$ cat config.mk
export PLATFORM = ihp-sg13g2
export DESIGN_NAME = shiftadd_mult_serial
export DESIGN_NICKNAME = d
export VERILOG_FILES = /design/src/rtl/shiftadd_mult_serial.sv
export SDC_FILE = /design/constraint.sdc
export NUM_CORES = 1
export LEC_CHECK = 0
export BUFFER_PORTS_ARGS = -buffer_cell sg13g2_buf_4
export CAP_MARGIN = 10
export CORE_UTILIZATION = 40
export DETAILED_ROUTE_END_ITERATION = 10
export SLEW_MARGIN = 20
export SYNTH_ARGS = -nofsm -noshare
export SYNTH_HDL_FRONTEND = slang
export SYNTH_SLANG_ARGS = --single-unit
$ cat constraint.sdc
create_clock -name clk_i -period 2.4 [get_ports clk_i]
set_input_delay 0.12 -clock clk_i [delete_from_list [all_inputs] [get_ports clk_i]]
set_output_delay 0.12 -clock clk_i [all_outputs]
set_load 0.05 [all_outputs]
$ cat src/rtl/shiftadd_mult_serial.sv
// Serial radix-2 shift-and-add multiplier, one partial product per clock.
// Ports: clk_i, rst_i (sync, active-high), start_i, a_i, b_i -> busy_o, result_o, valid_o.
// Optional macro SHIFTADD_MULT_EARLY_TERM_EN: stop once the remaining multiplier bits are zero.
package multiplier_pkg;
  localparam int DATA_LENGTH = 64;
endpackage

module shiftadd_mult_serial #(
  parameter int DATA_LENGTH = multiplier_pkg::DATA_LENGTH,
  parameter int OP_LENGTH   = DATA_LENGTH / 2
) (
  input  logic                   clk_i,
  input  logic                   rst_i,
  input  logic                   start_i,
  input  logic [OP_LENGTH-1:0]   a_i,
  input  logic [OP_LENGTH-1:0]   b_i,
  output logic                   busy_o,
  output logic [DATA_LENGTH-1:0] result_o,
  output logic                   valid_o
);

  localparam int CW = $clog2(OP_LENGTH) + 1;

  typedef enum logic [1:0] {
    IDLE,
    RUN,
    DONE
  } state_t;

  state_t                 state;
  logic [DATA_LENGTH-1:0] mcand;
  logic [DATA_LENGTH-1:0] acc;
  logic [OP_LENGTH-1:0]   mplier;
  logic [CW-1:0]          cnt;

  logic [DATA_LENGTH-1:0] acc_nxt;
  logic                   last_iter;

  // Accumulator value after the iteration performed at this edge.
  assign acc_nxt = mplier[0] ? acc + mcand : acc;

  always_comb begin
    last_iter = (cnt == CW'(OP_LENGTH - 1));
`ifdef SHIFTADD_MULT_EARLY_TERM_EN
    // Remaining multiplier bits all zero: further iterations add nothing.
    last_iter = last_iter | ((mplier >> 1) == '0);
`endif
  end

  always_ff @(posedge clk_i) begin
    if (rst_i) begin
      state    <= IDLE;
      mcand    <= '0;
      acc      <= '0;
      mplier   <= '0;
      cnt      <= '0;
      busy_o   <= 1'b0;
      valid_o  <= 1'b0;
      result_o <= '0;
    end else begin
      unique case (state)
        IDLE: begin
          valid_o <= 1'b0;
          if (start_i) begin
            mcand  <= DATA_LENGTH'(a_i);
            mplier <= b_i;
            acc    <= '0;
            cnt    <= '0;
            busy_o <= 1'b1;
            state  <= RUN;
          end
        end
        RUN: begin
          acc    <= acc_nxt;
          mcand  <= mcand << 1;
          mplier <= mplier >> 1;
          cnt    <= cnt + CW'(1);
          if (last_iter) begin
            result_o <= acc_nxt;
            valid_o  <= 1'b1;
            state    <= DONE;
          end
        end
        DONE: begin
          valid_o <= 1'b0;
          busy_o  <= 1'b0;
          state   <= IDLE;
        end
        default: begin
          valid_o <= 1'b0;
          busy_o  <= 1'b0;
          state   <= IDLE;
        end
      endcase
    end
  end

endmodule

=== After elaboration in Yosys (flattened, before gate mapping) ===
Index checks and enable logic that the tools add are counted.
W data, S select, Z words.

* Add/subtract/negate cells: 2
* Eq/ne operators: 4
* Multiplexer cells: 14
* Bitwise logic cells: 1
* Reductions and logical operators: 7

{| class="wikitable"
|+ Operator list
! operator !! number
|-
| $pmux W64 S2 || 2
|-
| $mux W64 || 3
|-
| $add A64 B64 Y64 || 1
|-
| $pmux W32 S2 || 1
|-
| $mux W32 || 1
|-
| $pmux W6 S2 || 1
|-
| $reduce_and A2 Y1 || 4
|-
| $add A6 B1 Y6 const B || 1
|-
| $eq A6 B5 Y1 const B || 1
|-
| $mux W6 || 1
|-
| $mux W2 || 2
|-
| $ne A2 B2 Y1 const B || 2
|-
| $pmux W2 S2 || 1
|-
| $eq A2 B1 Y1 const B || 1
|-
| $logic_not A2 Y1 || 1
|-
| $pmux W1 S2 || 1
|-
| $reduce_bool A2 Y1 || 1
|-
| $reduce_or A2 Y1 || 1
|-
| $mux W1 || 1
|-
| $not A1 Y1 || 1
|}

* Register bits: 234
* Logic and storage cells: 36

=== Logic depth before layout (Yosys ltp) ===
Gate-level depths: netlist of the first run.

* Depth after elaboration: 3
* Gate-level depth with buffers: 20
* Mapped depth without buffers: 16

=== Worst setup path after synthesis of the first run ===
No wires, ideal clock.

* Kind: register -> register
* Start: reg mcand[0]
* End: reg result_o[61]
* Setup time: 0.128 ns
* Arrival: 2.226 ns
* Slack: 0.045 ns
* Stages on the path, launching flop included: 19
* Buffers on the path: 2
* Period minus slack after synthesis: 2.355 ns
* Cell sequence: dfrbpq_1 buf_16 a22oi_1 o21ai_1 buf_4 and3_2 a221oi_1 or4_1 nand4_1 nand3_1 a221oi_1 nor2_2 a22oi_1 o21ai_1 or2_2 a21o_2 a22oi_1 xnor2_1 a21oi_1

* Word-level cells in the longest chain between the ends: 2

{| class="wikitable"
|+ Ends and longest elaborated chain
! element !! line !! source
|-
| start, declared || 31 || <nowiki>logic [DATA_LENGTH-1:0] mcand;</nowiki>
|-
| start signal, assigned || 65 || <nowiki>mcand <= DATA_LENGTH'(a_i);</nowiki>
|-
| start signal, assigned || 75 || <nowiki>mcand <= mcand << 1;</nowiki>
|-
| $add A64 B64 Y64 || 40 || <nowiki>assign acc_nxt = mplier[0] ? acc + mcand : acc;</nowiki>
|-
| $mux W64 || 40 ||
|-
| end signal, assigned || 79 || <nowiki>result_o <= acc_nxt;</nowiki>
|-
| end, declared || 18 || <nowiki>output logic [DATA_LENGTH-1:0] result_o,</nowiki>
|}

No other way between the ends.
A chain may end at the register's enable or synchronous reset.

=== Final worst setup path of the first run ===
* Start: reg acc[0]
* End: reg result_o[61]

* Word-level cells in the longest chain between the ends: 2

{| class="wikitable"
|+ Ends and longest elaborated chain
! element !! line !! source
|-
| start, declared || 32 || <nowiki>logic [DATA_LENGTH-1:0] acc;</nowiki>
|-
| start signal, assigned || 74 || <nowiki>acc <= acc_nxt;</nowiki>
|-
| $add A64 B64 Y64 || 40 ||
|-
| $mux W64 || 40 ||
|}

No other way between the ends.

==> results by group, run 1 <==
Global route
  – Largest net degree at the start of global routing: 9
  – First-pass GRT wire length: about 90000 um
  – Number of global-route vias before repair: roughly 14000
  – Antenna violations before repair: 0
  – GR Overflow Total: 0
  – Overall global routing resource usage: 8.40%

Clock tree
  – CTS max path bufs: 3
  – CTS Buf Count: 39
  – CTS Root Cell: buf_8
  – TritonCTS Sinks: 234
  – Worst skew pair latency: about 0.30 ns
  – H-tree levels: 3
  – Clock-pin slew on the worst setup and hold paths: around 0.03 ns
  – CTS tree: built

Timing
  – Slew Limit Fails: 0
  – Tmin final: between 2 and 3 ns
  – Max-fanout violation count: 0
  – Final cycle utilization of the critical path: 109%
  – Worst Max-Slew Pin Slew: 0.519 ns
  – Final setup margin: -0.209 ns
  – Final setup viols: 38
  – Final hold violations: 0
  – Hold Worst Slack: 0.0302 ns
  – Final Skew: ~0.014 ns
  – Slew margin rel.: about four fifths
  – Fmax: ~380 MHz
  – RSZ-0062 raised after global routing: yes
  – Fin Setup TNS: -2.71 ns

Routing
  – Total number of vias: ~14000
  – Metal4 wire length: approximately 1600 um
  – Initial DRC count: 720
  – TritonRoute pass-1 iters: 4
  – Drt wl/cell: around 23 um
  – Drt total wl: around 58000 um
  – Routed Antenna Nets: 0
  – Wire length on Metal2: between 30000 and 40000 um
  – Post-route DRC: 0
  – WL Metal3: about 25000 um
  – DR vias/cell: roughly 5.6

Worst setup path
  – FF-to-FF path depth: 20
  – CP max FO: 4
  – WP data required: approximately 2.6 ns
  – WP depth: 20
  – Kind of critical path: reg -> reg
  – CP Data Arrival Time: approximately 2.8 ns
  – CP Capture Type: flip-flop
  – Kind of cell adding the most delay to the critical path: compound AO/OA/AOI/OAI gates
  – Crit-path cells: a22oi_1 > buf_1 > o21ai_1 > buf_2 > nand3_1 > a221oi_1 > a221oi_1 > buf_4 > nor3_2 > o21ai_1 > buf_2 > a21oi_2 > o21ai_1 > a22oi_1 > o21ai_1 > or2_2 > a21o_2 > a22oi_1 > xnor2_1 > a21oi_1
  – CP peak stage delay: around 0.23 ns
  – Slowest-stage cell, CP: a221oi_1
  – Worst Path Buf+Inv: 4
  – Crit path launch type: flip-flop
  – Critical Path Most Common Cell: o21ai_1

Cells and area
  – Final instance area: roughly 0.034 mm^2
  – NumNets Final: roughly 2600
  – Layout Area Growth over Synthesis: 23.5%
  – Final Util: about half
  – # diodes: 0
  – Share of layout cells above drive strength 1: 12.4%
  – Filler cells: ~4000

Floorplanning
  – DIE AREA: 0.0880 mm^2
  – Die Wd: between 200 and 300 um
  – Die height: 297 um
  – Ports: around 130
  – Tapcell count: 0
  – Area of the core: 0.0671 mm^2
  – Rows: 68
  – Initial Util: slightly above 40%

Power and ir drop
  – PD cells: approximately 280 mW/mm^2
  – Worst vdd ir: between 8 and 9 mV
  – Gate power share: 5.8%
  – P_leak: between 2000 and 2500 nW
  – Clock share of power: approximately 37%
  – Switch Pwr: about 1.6 mW
  – Internal: around 8 mW
  – Flop pwr share: 57.2%
  – Switching share of power: 17.1%

Worst hold path
  – Hold path depth: 2
  – HP Class: in -> reg

Synthesis
  – Cell with the most instances after synthesis: nand2_1
  – Synth Warn #: 1
  – Register area share after synthesis: 41.9%
  – Avg Synthesized Cell Area: ~14 um^2
  – Post-Synthesis Cell Area: ~0.027 mm^2
  – Ys flop type: dfrbpq_1
  – Yosys top cell area share: between 40% and 50%
  – Distinct cell type count after synthesis: 41
  – Commonest cells post-synth: nand2_1, nor2_1, dfrbpq_1, a21oi_1, buf_1
  – Synth Register Bits: 234
  – Area leader, netlist: dfrbpq_1
  – Syn Inst Count: roughly 2000
  – Area contributors post-synth: dfrbpq_1, nand2_1, a21oi_1

Place
  – RePlAce Congestion: 0.513
  – IO buf count: ~130
  – HPWL Detailed: roughly 45000 um
  – Placed inst area: ~0.031 mm^2
  – Pre-CTS setup slack: -0.132 ns

Run status
  – Failing checks: setup timing
  – Outcome: finished, violations left

Flow run
  – # Max-Cap Violations: 0
==> placed cells by master (no fill, tap or decap), types with 3 or more instances in the layout <==
cell type        n
nor2_2          16
tiehi          234
nor2_1         228
nor2b_1          6
buf_1          373
xor2_1          71
nand3_1         21
nand2b_1        14
or2_2            7
nand3b_1        19
xnor2_1         77
nand2_2         18
a221oi_1        18
nor3_1          36
or2_1           31
a22oi_1         61
buf_2           33
nor2b_2          4
buf_16          33
nor4_1           7
dfrbpq_2         8
nand4_1         19
and2_1          31
buf_8           11
buf_4          134
a21oi_2         21
nor4_2           6
dlygate4sd3_1    3
a21o_1          28
nor3_2          10
dfrbpq_1       226
o21ai_1        159
inv_1           80
and2_2           6
a21o_2           3
or3_1            7
a21oi_1        195
nand2_1        273
==> kinds of logic (layout without fill, tap and decap cells) <==
logic type,Yosys count,in the layout,synth area share (%)
AO/OA/AOI/OAI,485,485,17.3
XOR/XNOR,148,148,7.85
buffers and inverters,333,669,10.2
flip-flops,234,234,41.9
other,1,234,0.0265
AND/OR/NAND/NOR,765,765,22.8
==> sequential cells by signal, summed over array words and instances (netlist names) <==
register  count
cnt           6
valid_o       1
result_o     64
mplier       32
state         2
mcand        64
busy_o        1
acc          64
==> worst paths after layout <==
path | from | to | slack [ns]
setup reg to reg | acc[0] | result_o[61] | -0.21
hold reg to reg | mplier[7] | mplier[7] | 0.30
setup / recovery | acc[0] | result_o[61] | -0.21
hold / removal | rst_i | state[0] | 0.03
==> power groups by stage <==
stage / clock network [mW] / registers [mW] / logic (mW)
floorplan: 0 / 5.44 / 0.370
global placement: 0 / 5.46 / 0.516
detailed placement: 0 / 5.47 / 0.526
CTS: 3.54 / 5.42 / 0.536
global route: 3.69 / 5.43 / 0.624
finish: 3.50 / 5.42 / 0.554
==> routing by layer <==
metal,global-route usage (%),vias up,share of wire [%]
Metal1,-,7514,-
Metal4,0.0776,3,2.8
Metal3,13.3,286,43
Metal2,21.1,6355,55
Metal5,0,-,0.059
==> metrics by stage <==
| stage | total power [mW] | std cells |
|---|---|---|
| detailed placement | 5.99 | 2409 |
| global route | 9.75 | 2535 |
| finish | 9.48 | 2535 |
| global placement | 5.98 | 2409 |
| CTS | 9.50 | 2504 |
| floorplan | 5.81 | 2199 |
==> worst register-to-register path: cells and delay by family, from the launching register on <==
| kind | cells | stage delay (ns) |
|---|---|---|
| compound gates | 12 | 1.39 |
| xor+xnor | 1 | 0.14 |
| buf+inv | 4 | 0.42 |
| flops | 1 | 0.18 |
| simple gates | 3 | 0.36 |
==> repair_timing <==
item | CTS | global route
pin swaps | 40 | 94
hold endpoints to repair | 3 | 0
gates resized for setup | 21 | 74
setup buffers | 51 | 48
endpoints found under the setup margin | 19 | 64
hold buffers | 3 | 0
==> cell type report <==
type / instances / area [um^2] / area share [%]
Clock buffer: 42 / 1710 / 5.05
Inverter: 82 / 450 / 1.33
Multi-Input combinational cell: 1398 / 13400 / 39.7
Sequential cell: 234 / 11500 / 33.9
Tie cell: 234 / 1700 / 5.02
Timing Repair Buffer: 545 / 5050 / 14.9
(Power assumes the default switching activity.)
==> run 2, diff against run 1 <==
--- a/config.mk
+++ b/config.mk
@@ -5,7 +5,7 @@
 export SDC_FILE = /design/constraint.sdc
 export NUM_CORES = 1
 export LEC_CHECK = 0
-export BUFFER_PORTS_ARGS = -buffer_cell sg13g2_buf_4
+export BUFFER_PORTS_ARGS = -buffer_cell sg13g2_buf_2
 export CAP_MARGIN = 10
 export CORE_UTILIZATION = 40
 export DETAILED_ROUTE_END_ITERATION = 10
==> results by group, run 2 (same netlist as run 1, synthesis figures left out) <==
Floorplanning
  – Initial Util: 40.8% (unchanged)
  – Rows: 68 (unchanged)
  – Ports: 133 (unchanged)
  – DIE AREA: 0.0880 mm^2 (unchanged)
  – Tapcell count: 0 (unchanged)
  – Die Wd: 297 um (unchanged)
  – Area of the core: 0.0671 mm^2 (unchanged)
  – Die height: 297 um (unchanged)

Clock tree
  – Worst skew pair latency: 0.30 ns (about the same)
  – CTS Buf Count: 39 (unchanged)
  – TritonCTS Sinks: 234 (unchanged)
  – CTS tree: built (unchanged)
  – Clock-pin slew on the worst setup and hold paths: 0.03 ns (about the same)
  – CTS Root Cell: buf_8 (unchanged)
  – H-tree levels: 3 (unchanged)
  – CTS max path bufs: 3 (unchanged)

Worst setup path
  – Crit path launch type: flip-flop (unchanged)
  – Crit-path cells: a22oi_1 > buf_1 > o21ai_1 > buf_2 > buf_1 > nand3_1 > a221oi_1 > a221oi_1 > nor3_2 > o21ai_1 > buf_2 > a21oi_2 > o21ai_1 > a22oi_1 > o21ai_1 > or2_2 > a21o_2 > a22oi_1 > nand3b_1 > nand3_1 (was a22oi_1 > buf_1 > o21ai_1 > buf_2 > nand3_1 > a221oi_1 > a221oi_1 > buf_4 > nor3_2 > o21ai_1 > buf_2 > a21oi_2 > o21ai_1 > a22oi_1 > o21ai_1 > or2_2 > a21o_2 > a22oi_1 > xnor2_1 > a21oi_1)
  – Worst Path Buf+Inv: 4 (unchanged)
  – Critical Path Most Common Cell: o21ai_1 (unchanged)
  – CP peak stage delay: 0.21 ns (was 0.23 ns)
  – CP Capture Type: flip-flop (unchanged)
  – Kind of critical path: reg -> reg (unchanged)
  – Kind of cell adding the most delay to the critical path: compound AO/OA/AOI/OAI gates (unchanged)
  – CP max FO: 4 (unchanged)
  – WP data required: 2.57 ns (about the same)
  – CP Data Arrival Time: 2.81 ns (was 2.77 ns)
  – Slowest-stage cell, CP: a221oi_1 (unchanged)

Power and ir drop
  – Switching share of power: 17.0% (was 17.1%)
  – Switch Pwr: 1.60 mW (was 1.62 mW)
  – Clock share of power: 37.0% (was 36.9%)
  – PD cells: 288 mW/mm^2 (was 280 mW/mm^2)
  – Internal: 7.83 mW (was 7.86 mW)
  – Flop pwr share: 57.5% (was 57.2%)
  – Worst vdd ir: 4.94 mV (was 8.77 mV)
  – P_leak: 2290 nW (was 2250 nW)
  – Gate power share: 5.5% (was 5.8%)

Cells and area
  – Largest regs: acc (64), mcand (64), result_o (64) (unchanged)
  – Non-Filler Instances: 2497 (was 2535)
  – Most frequent cells in the layout: buf_1, nand2_1, tiehi (unchanged)
  – Multi-input gate area: 0.0134 mm^2 (about the same)
  – Filler cells: 4050 (was 3970)
  – Storage element area: 0.0115 mm^2 (about the same)
  – Share of layout cells above drive strength 1: 11.9% (was 12.4%)
  – NumNets Final: 2563 (was 2601)
  – Commonest non-fill, non-tap cell in the layout: buf_1 (unchanged)
  – Layout Area Growth over Synthesis: 19.6% (was 23.5%)
  – # diodes: 0 (unchanged)

Place
  – Pre-CTS setup slack: -0.198 ns (was -0.132 ns)
  – RePlAce Congestion: 0.515 (was 0.513)
  – Inst Count DP: 2388 (was 2409)
  – IO buf count: 132 (unchanged)
  – HPWL Detailed: 44700 um (was 45000 um)

Routing
  – TritonRoute pass-1 iters: 5 (was 4)
  – Drt total wl: 57400 um (was 57700 um)
  – Routed Antenna Nets: 0 (unchanged)
  – Drt wl/cell: 23.0 um (was 22.8 um)
  – DR vias/cell: 5.55 (was 5.59)
  – Total number of vias: 13900 (was 14200)
  – Post-route DRC: 0 (unchanged)
  – Initial DRC count: 651 (was 720)

Timing
  – Final setup margin: -0.240 ns (was -0.209 ns)
  – Final hold violations: 0 (unchanged)
  – Final setup viols: 42 (was 38)
  – Worst Max-Slew Pin Slew: 0.543 ns (was 0.519 ns)
  – Final cycle utilization of the critical path: 110% (was 109%)
  – Slew margin rel.: 78.3% (was 79.3%)
  – Fmax: 379 MHz (was 383 MHz)
  – Final Skew: 0.00694 ns (was 0.0137 ns)
  – Tmin final: 2.64 ns (was 2.61 ns)
  – Max-fanout violation count: 0 (unchanged)
  – Hold Worst Slack: 0.0219 ns (was 0.0302 ns)
  – Slew Limit Fails: 0 (unchanged)
  – RSZ-0062 raised after global routing: yes (unchanged)

Flow run
  – # Max-Cap Violations: 0 (unchanged)

Worst hold path
  – HP Class: in -> reg (unchanged)

Global route
  – Antenna violations before repair: 0 (unchanged)
  – Overall global routing resource usage: 8.27% (was 8.40%)
  – Number of global-route vias before repair: 13800 (was 14200)
  – Largest net degree at the start of global routing: 9 (unchanged)
  – First-pass GRT wire length: 88300 um (was 90200 um)
  – GR Overflow Total: 0 (unchanged)

Run status
  – Outcome: finished, violations left (unchanged)
  – Failing checks: setup timing (unchanged)
run 2: area by class of cell:
cell class              instances  area share, %
clock buffers                  42           5.22
multi-input cells            1398           40.8
tie cells                     234           5.19
flip-flops and latches        234           35.0
repair buffers                507           12.4
inverters                      82           1.37
run 2: per-stage QoR:
| stage | TNS [ns] | area [um^2] | utilization [%] | power (mW) |
|---|---|---|---|---|
| CTS | -1.09 | 32300 | 48.1 | 9.46 |
| global route | -14.45 | 32700 | 48.8 | 9.70 |
| finish | -3.25 | 32700 | 48.8 | 9.43 |
| detailed placement | -1.70 | 30200 | 45.0 | 5.97 |
| floorplan | 0 | 29100 | - | 5.81 |
| global placement | -0.828 | 30200 | 45.0 | 5.95 |
run 2: final timing paths:
kind,start,endpoint,slack [ns],depth (start not counted)
setup reg to reg,acc[0],acc[61],-0.24,20
hold reg to reg,result_o[24],result_o[24],0.28,2
hold / removal,rst_i,result_o[49],0.02,2
setup / recovery,acc[0],acc[61],-0.24,20
run 2: layer usage:
layer	track usage [%]	up-vias	share of wire, %	wire, um
Metal1	-	7436	-	-
Metal2	20.4	6192	55	31300
Metal3	13.3	239	43	24800
Metal4	0.0776	0	2.3	1300
Metal5	0	-	0	0
run 2: what timing repair did:
action / 4_1_cts / 5_1_grt
gates resized for setup: 12 / 62
setup endpoints to repair: 18 / 76
pin swaps: 38 / 84
endpoints found under the hold margin: 2 / 0
hold buffers: 2 / 0
setup buffers: 37 / 41
run 2: power groups by stage:
stage / logic [mW] / registers [mW] / clock network, mW
2_1_floorplan: 0.370 / 5.44 / 0
4_1_cts: 0.506 / 5.42 / 3.53
5_1_grt: 0.587 / 5.43 / 3.69
3_3_place_gp: 0.493 / 5.46 / 0
6_report: 0.518 / 5.42 / 3.49
3_5_place_dp: 0.500 / 5.47 / 0
==> run 3, diff against run 2 <==
--- a/config.mk
+++ b/config.mk
@@ -5,10 +5,11 @@
 export SDC_FILE = /design/constraint.sdc
 export NUM_CORES = 1
 export LEC_CHECK = 0
-export BUFFER_PORTS_ARGS = -buffer_cell sg13g2_buf_2
 export CAP_MARGIN = 10
-export CORE_UTILIZATION = 40
+export CORE_UTILIZATION = 50
 export DETAILED_ROUTE_END_ITERATION = 10
+export DONT_BUFFER_PORTS = 1
+export PLACE_DENSITY = 0.69
 export SLEW_MARGIN = 20
 export SYNTH_ARGS = -nofsm -noshare
 export SYNTH_HDL_FRONTEND = slang
==> results by group, run 3 (same netlist as run 1, synthesis figures left out) <==
Cells and area
  – # diodes: 0 (unchanged)
  – Most frequent cells in the layout: buf_1, nand2_1, tiehi (unchanged)
  – Storage element area: 0.0115 mm^2 (about the same)
  – Commonest non-fill, non-tap cell in the layout: buf_1 (unchanged)
  – Filler cells: 2963 (was 4050)
  – Layout Area Growth over Synthesis: 16.0% (was 19.6%)
  – NumNets Final: 2417 (was 2563)
  – Share of layout cells above drive strength 1: 6.30% (was 11.9%)
  – Largest regs: acc (64), mcand (64), result_o (64) (unchanged)
  – Multi-input gate area: 0.0133 mm^2 (was 0.0134 mm^2)
  – Final Util: 59.0% (was 48.8%)
  – Non-Filler Instances: 2351 (was 2497)

Run status
  – Outcome: finished, violations left (unchanged)
  – Failing checks: setup timing (unchanged)

Worst setup path
  – FF-to-FF Start: mcand[0] (was acc[0])
  – Crit path launch type: flip-flop (unchanged)
  – Kind of critical path: reg -> reg (unchanged)
  – WP data required: 2.57 ns (about the same)
  – CP max FO: 3 (was 4)
  – CP peak stage delay: 0.23 ns (was 0.21 ns)
  – Critical Path Most Common Cell: a22oi_1 (was o21ai_1)
  – Crit-path cells: a22oi_1 > o21ai_1 > and3_2 > a221oi_1 > or4_1 > nand4_1 > buf_4 > nand3_1 > a221oi_1 > buf_1 > nor2_2 > a22oi_1 > o21ai_1 > or2_2 > a21o_2 > a22oi_1 > xnor2_1 > a21oi_1 (was a22oi_1 > buf_1 > o21ai_1 > buf_2 > buf_1 > nand3_1 > a221oi_1 > a221oi_1 > nor3_2 > o21ai_1 > buf_2 > a21oi_2 > o21ai_1 > a22oi_1 > o21ai_1 > or2_2 > a21o_2 > a22oi_1 > nand3b_1 > nand3_1)
  – CP Data Arrival Time: 2.71 ns (was 2.81 ns)
  – Slowest-stage cell, CP: or4_1 (was a221oi_1)
  – CP Capture Type: flip-flop (unchanged)
  – Worst Setup SP: mcand[0] (was acc[0])

Power and ir drop
  – Switching share of power: 16.6% (was 17.0%)
  – Flop pwr share: 57.8% (was 57.5%)
  – Total design power: 9.39 mW (was 9.43 mW)
  – Gate power share: 5.4% (was 5.5%)
  – Clock share of power: 36.8% (was 37.0%)
  – Worst vdd ir: 8.17 mV (was 4.94 mV)
  – PD cells: 296 mW/mm^2 (was 288 mW/mm^2)
  – Switch Pwr: 1.56 mW (was 1.60 mW)
  – Internal: 7.83 mW (about the same)
  – P_leak: 1530 nW (was 2290 nW)

Timing
  – Slew Limit Fails: 0 (unchanged)
  – Final hold violations: 0 (unchanged)
  – Worst Max-Slew Pin Slew: 0.431 ns (was 0.543 ns)
  – Slew margin rel.: 82.8% (was 78.3%)
  – Tmin final: 2.54 ns (was 2.64 ns)
  – Final setup viols: 11 (was 42)
  – Final Skew: 0.0109 ns (was 0.00694 ns)
  – RSZ-0062 raised after global routing: yes (unchanged)
  – Fin Setup TNS: -0.682 ns (was -3.25 ns)
  – Max-fanout violation count: 0 (unchanged)
  – Final cycle utilization of the critical path: 106% (was 110%)
  – Fmax: 393 MHz (was 379 MHz)
  – Final setup margin: -0.142 ns (was -0.240 ns)

Clock tree
  – TritonCTS Sinks: 234 (unchanged)
  – CTS Buf Count: 39 (unchanged)
  – CTS Root Cell: buf_8 (unchanged)
  – Clock-pin slew on the worst setup and hold paths: 0.03 ns (about the same)
  – CTS tree: built (unchanged)
  – H-tree levels: 3 (unchanged)
  – Worst skew pair latency: 0.29 ns (was 0.30 ns)
  – CTS max path bufs: 3 (unchanged)

Routing
  – Post-route DRC: 0 (unchanged)
  – Initial DRC count: 746 (was 651)
  – Total number of vias: 13500 (was 13900)
  – TritonRoute pass-1 iters: 5 (unchanged)
  – Drt wl/cell: 23.3 um (was 23.0 um)
  – Drt total wl: 54800 um (was 57400 um)
  – DR vias/cell: 5.73 (was 5.55)
  – Routed Antenna Nets: 0 (unchanged)

Worst hold path
  – HP Class: in -> reg (unchanged)
  – Hold Startpoint: b_i[16] (was rst_i)

Global route
  – Antenna violations before repair: 0 (unchanged)
  – Overall global routing resource usage: 9.60% (was 8.27%)
  – First-pass GRT wire length: 84600 um (was 88300 um)
  – Number of global-route vias before repair: 13100 (was 13800)
  – GR Overflow Total: 0 (unchanged)
  – Largest net degree at the start of global routing: 96 (was 9)

Floorplanning
  – Initial Util: 50.9% (was 40.8%)
  – Die height: 269 um (was 297 um)
  – Area of the core: 0.0538 mm^2 (was 0.0671 mm^2)
  – Ports: 133 (unchanged)
  – Tapcell count: 0 (unchanged)
  – DIE AREA: 0.0724 mm^2 (was 0.0880 mm^2)
  – Rows: 61 (was 68)
  – Die Wd: 269 um (was 297 um)

Place
  – IO buf count: 0 (was 132)
  – HPWL Detailed: 41200 um (was 44700 um)
  – RePlAce Congestion: 0.525 (was 0.515)
  – Inst Count DP: 2216 (was 2388)

Flow run
  – # Max-Cap Violations: 0 (unchanged)
-- run 3: cell types whose count changed in the layout (fill, tap and decap cells not counted), sizes merged --
| cell | delta |
|---|---|
| buf | -182 |
| dlygate4sd3 | +36 |
-- run 3: area by class of cell --
cell class | count | area share, %
Tie cell | 234 | 5.35
Inverter | 82 | 1.42
Multi-Input combinational cell | 1398 | 41.9
Clock buffer | 42 | 5.38
Sequential cell | 234 | 36.2
Timing Repair Buffer | 361 | 9.81
-- run 3: repair_timing --
item | CTS | global route
hold buffers | 37 | 1
cloned | 0 | 0
hold endpoints to repair | 101 | 1
setup buffers | 11 | 31
pin swaps | 30 | 67
gates resized for setup | 8 | 55
endpoints found under the setup margin | 18 | 50
-- run 3: critical path: cells and delay by family (launching register included) --
family	cells	cell delay (ns)
flip-flops	1	0.18
XOR/XNOR	1	0.13
AND/OR/NAND/NOR	6	0.79
AO/OA/AOI/OAI	9	1.12
buffers and inverters	2	0.22
-- run 3: power groups by stage --
stage / combinational, mW / clock [mW] / sequential [mW]
global placement: 0.417 / 0 / 5.47
finish: 0.508 / 3.45 / 5.43
CTS: 0.486 / 3.49 / 5.43
detailed placement: 0.425 / 0 / 5.47
floorplan: 0.370 / 0 / 5.44
global route: 0.572 / 3.64 / 5.43
-- run 3: final timing paths --
| kind | to | slack [ns] | cells after the start |
|---|---|---|---|
| setup / recovery | result_o[61] | -0.14 | 18 |
| hold / removal | mplier[16] | 0.02 | 4 |
| setup reg to reg | result_o[61] | -0.14 | 18 |
| hold reg to reg | mplier[16] | 0.30 | 2 |
-- run 3: stage by stage --
| stage | setup slack [ns] | hold WS, ns | area, um^2 |
|---|---|---|---|
| 5_1_grt | -0.276 | 0.00501 | 31700 |
| 4_1_cts | -0.104 | 0.000828 | 31200 |
| 3_3_place_gp | -0.148 | 0.229 | 28700 |
| 2_1_floorplan | 0.0453 | 0.234 | 29100 |
| 6_report | -0.142 | 0.0217 | 31700 |
| 3_5_place_dp | -0.184 | 0.229 | 28700 |
-- run 3: per-layer routing --
metal / GRT usage [%] / routed length, um
Metal3: 14.6 / 22500
Metal4: 0.154 / 1990
Metal2: 24.7 / 30300
Metal5: 0 / 0
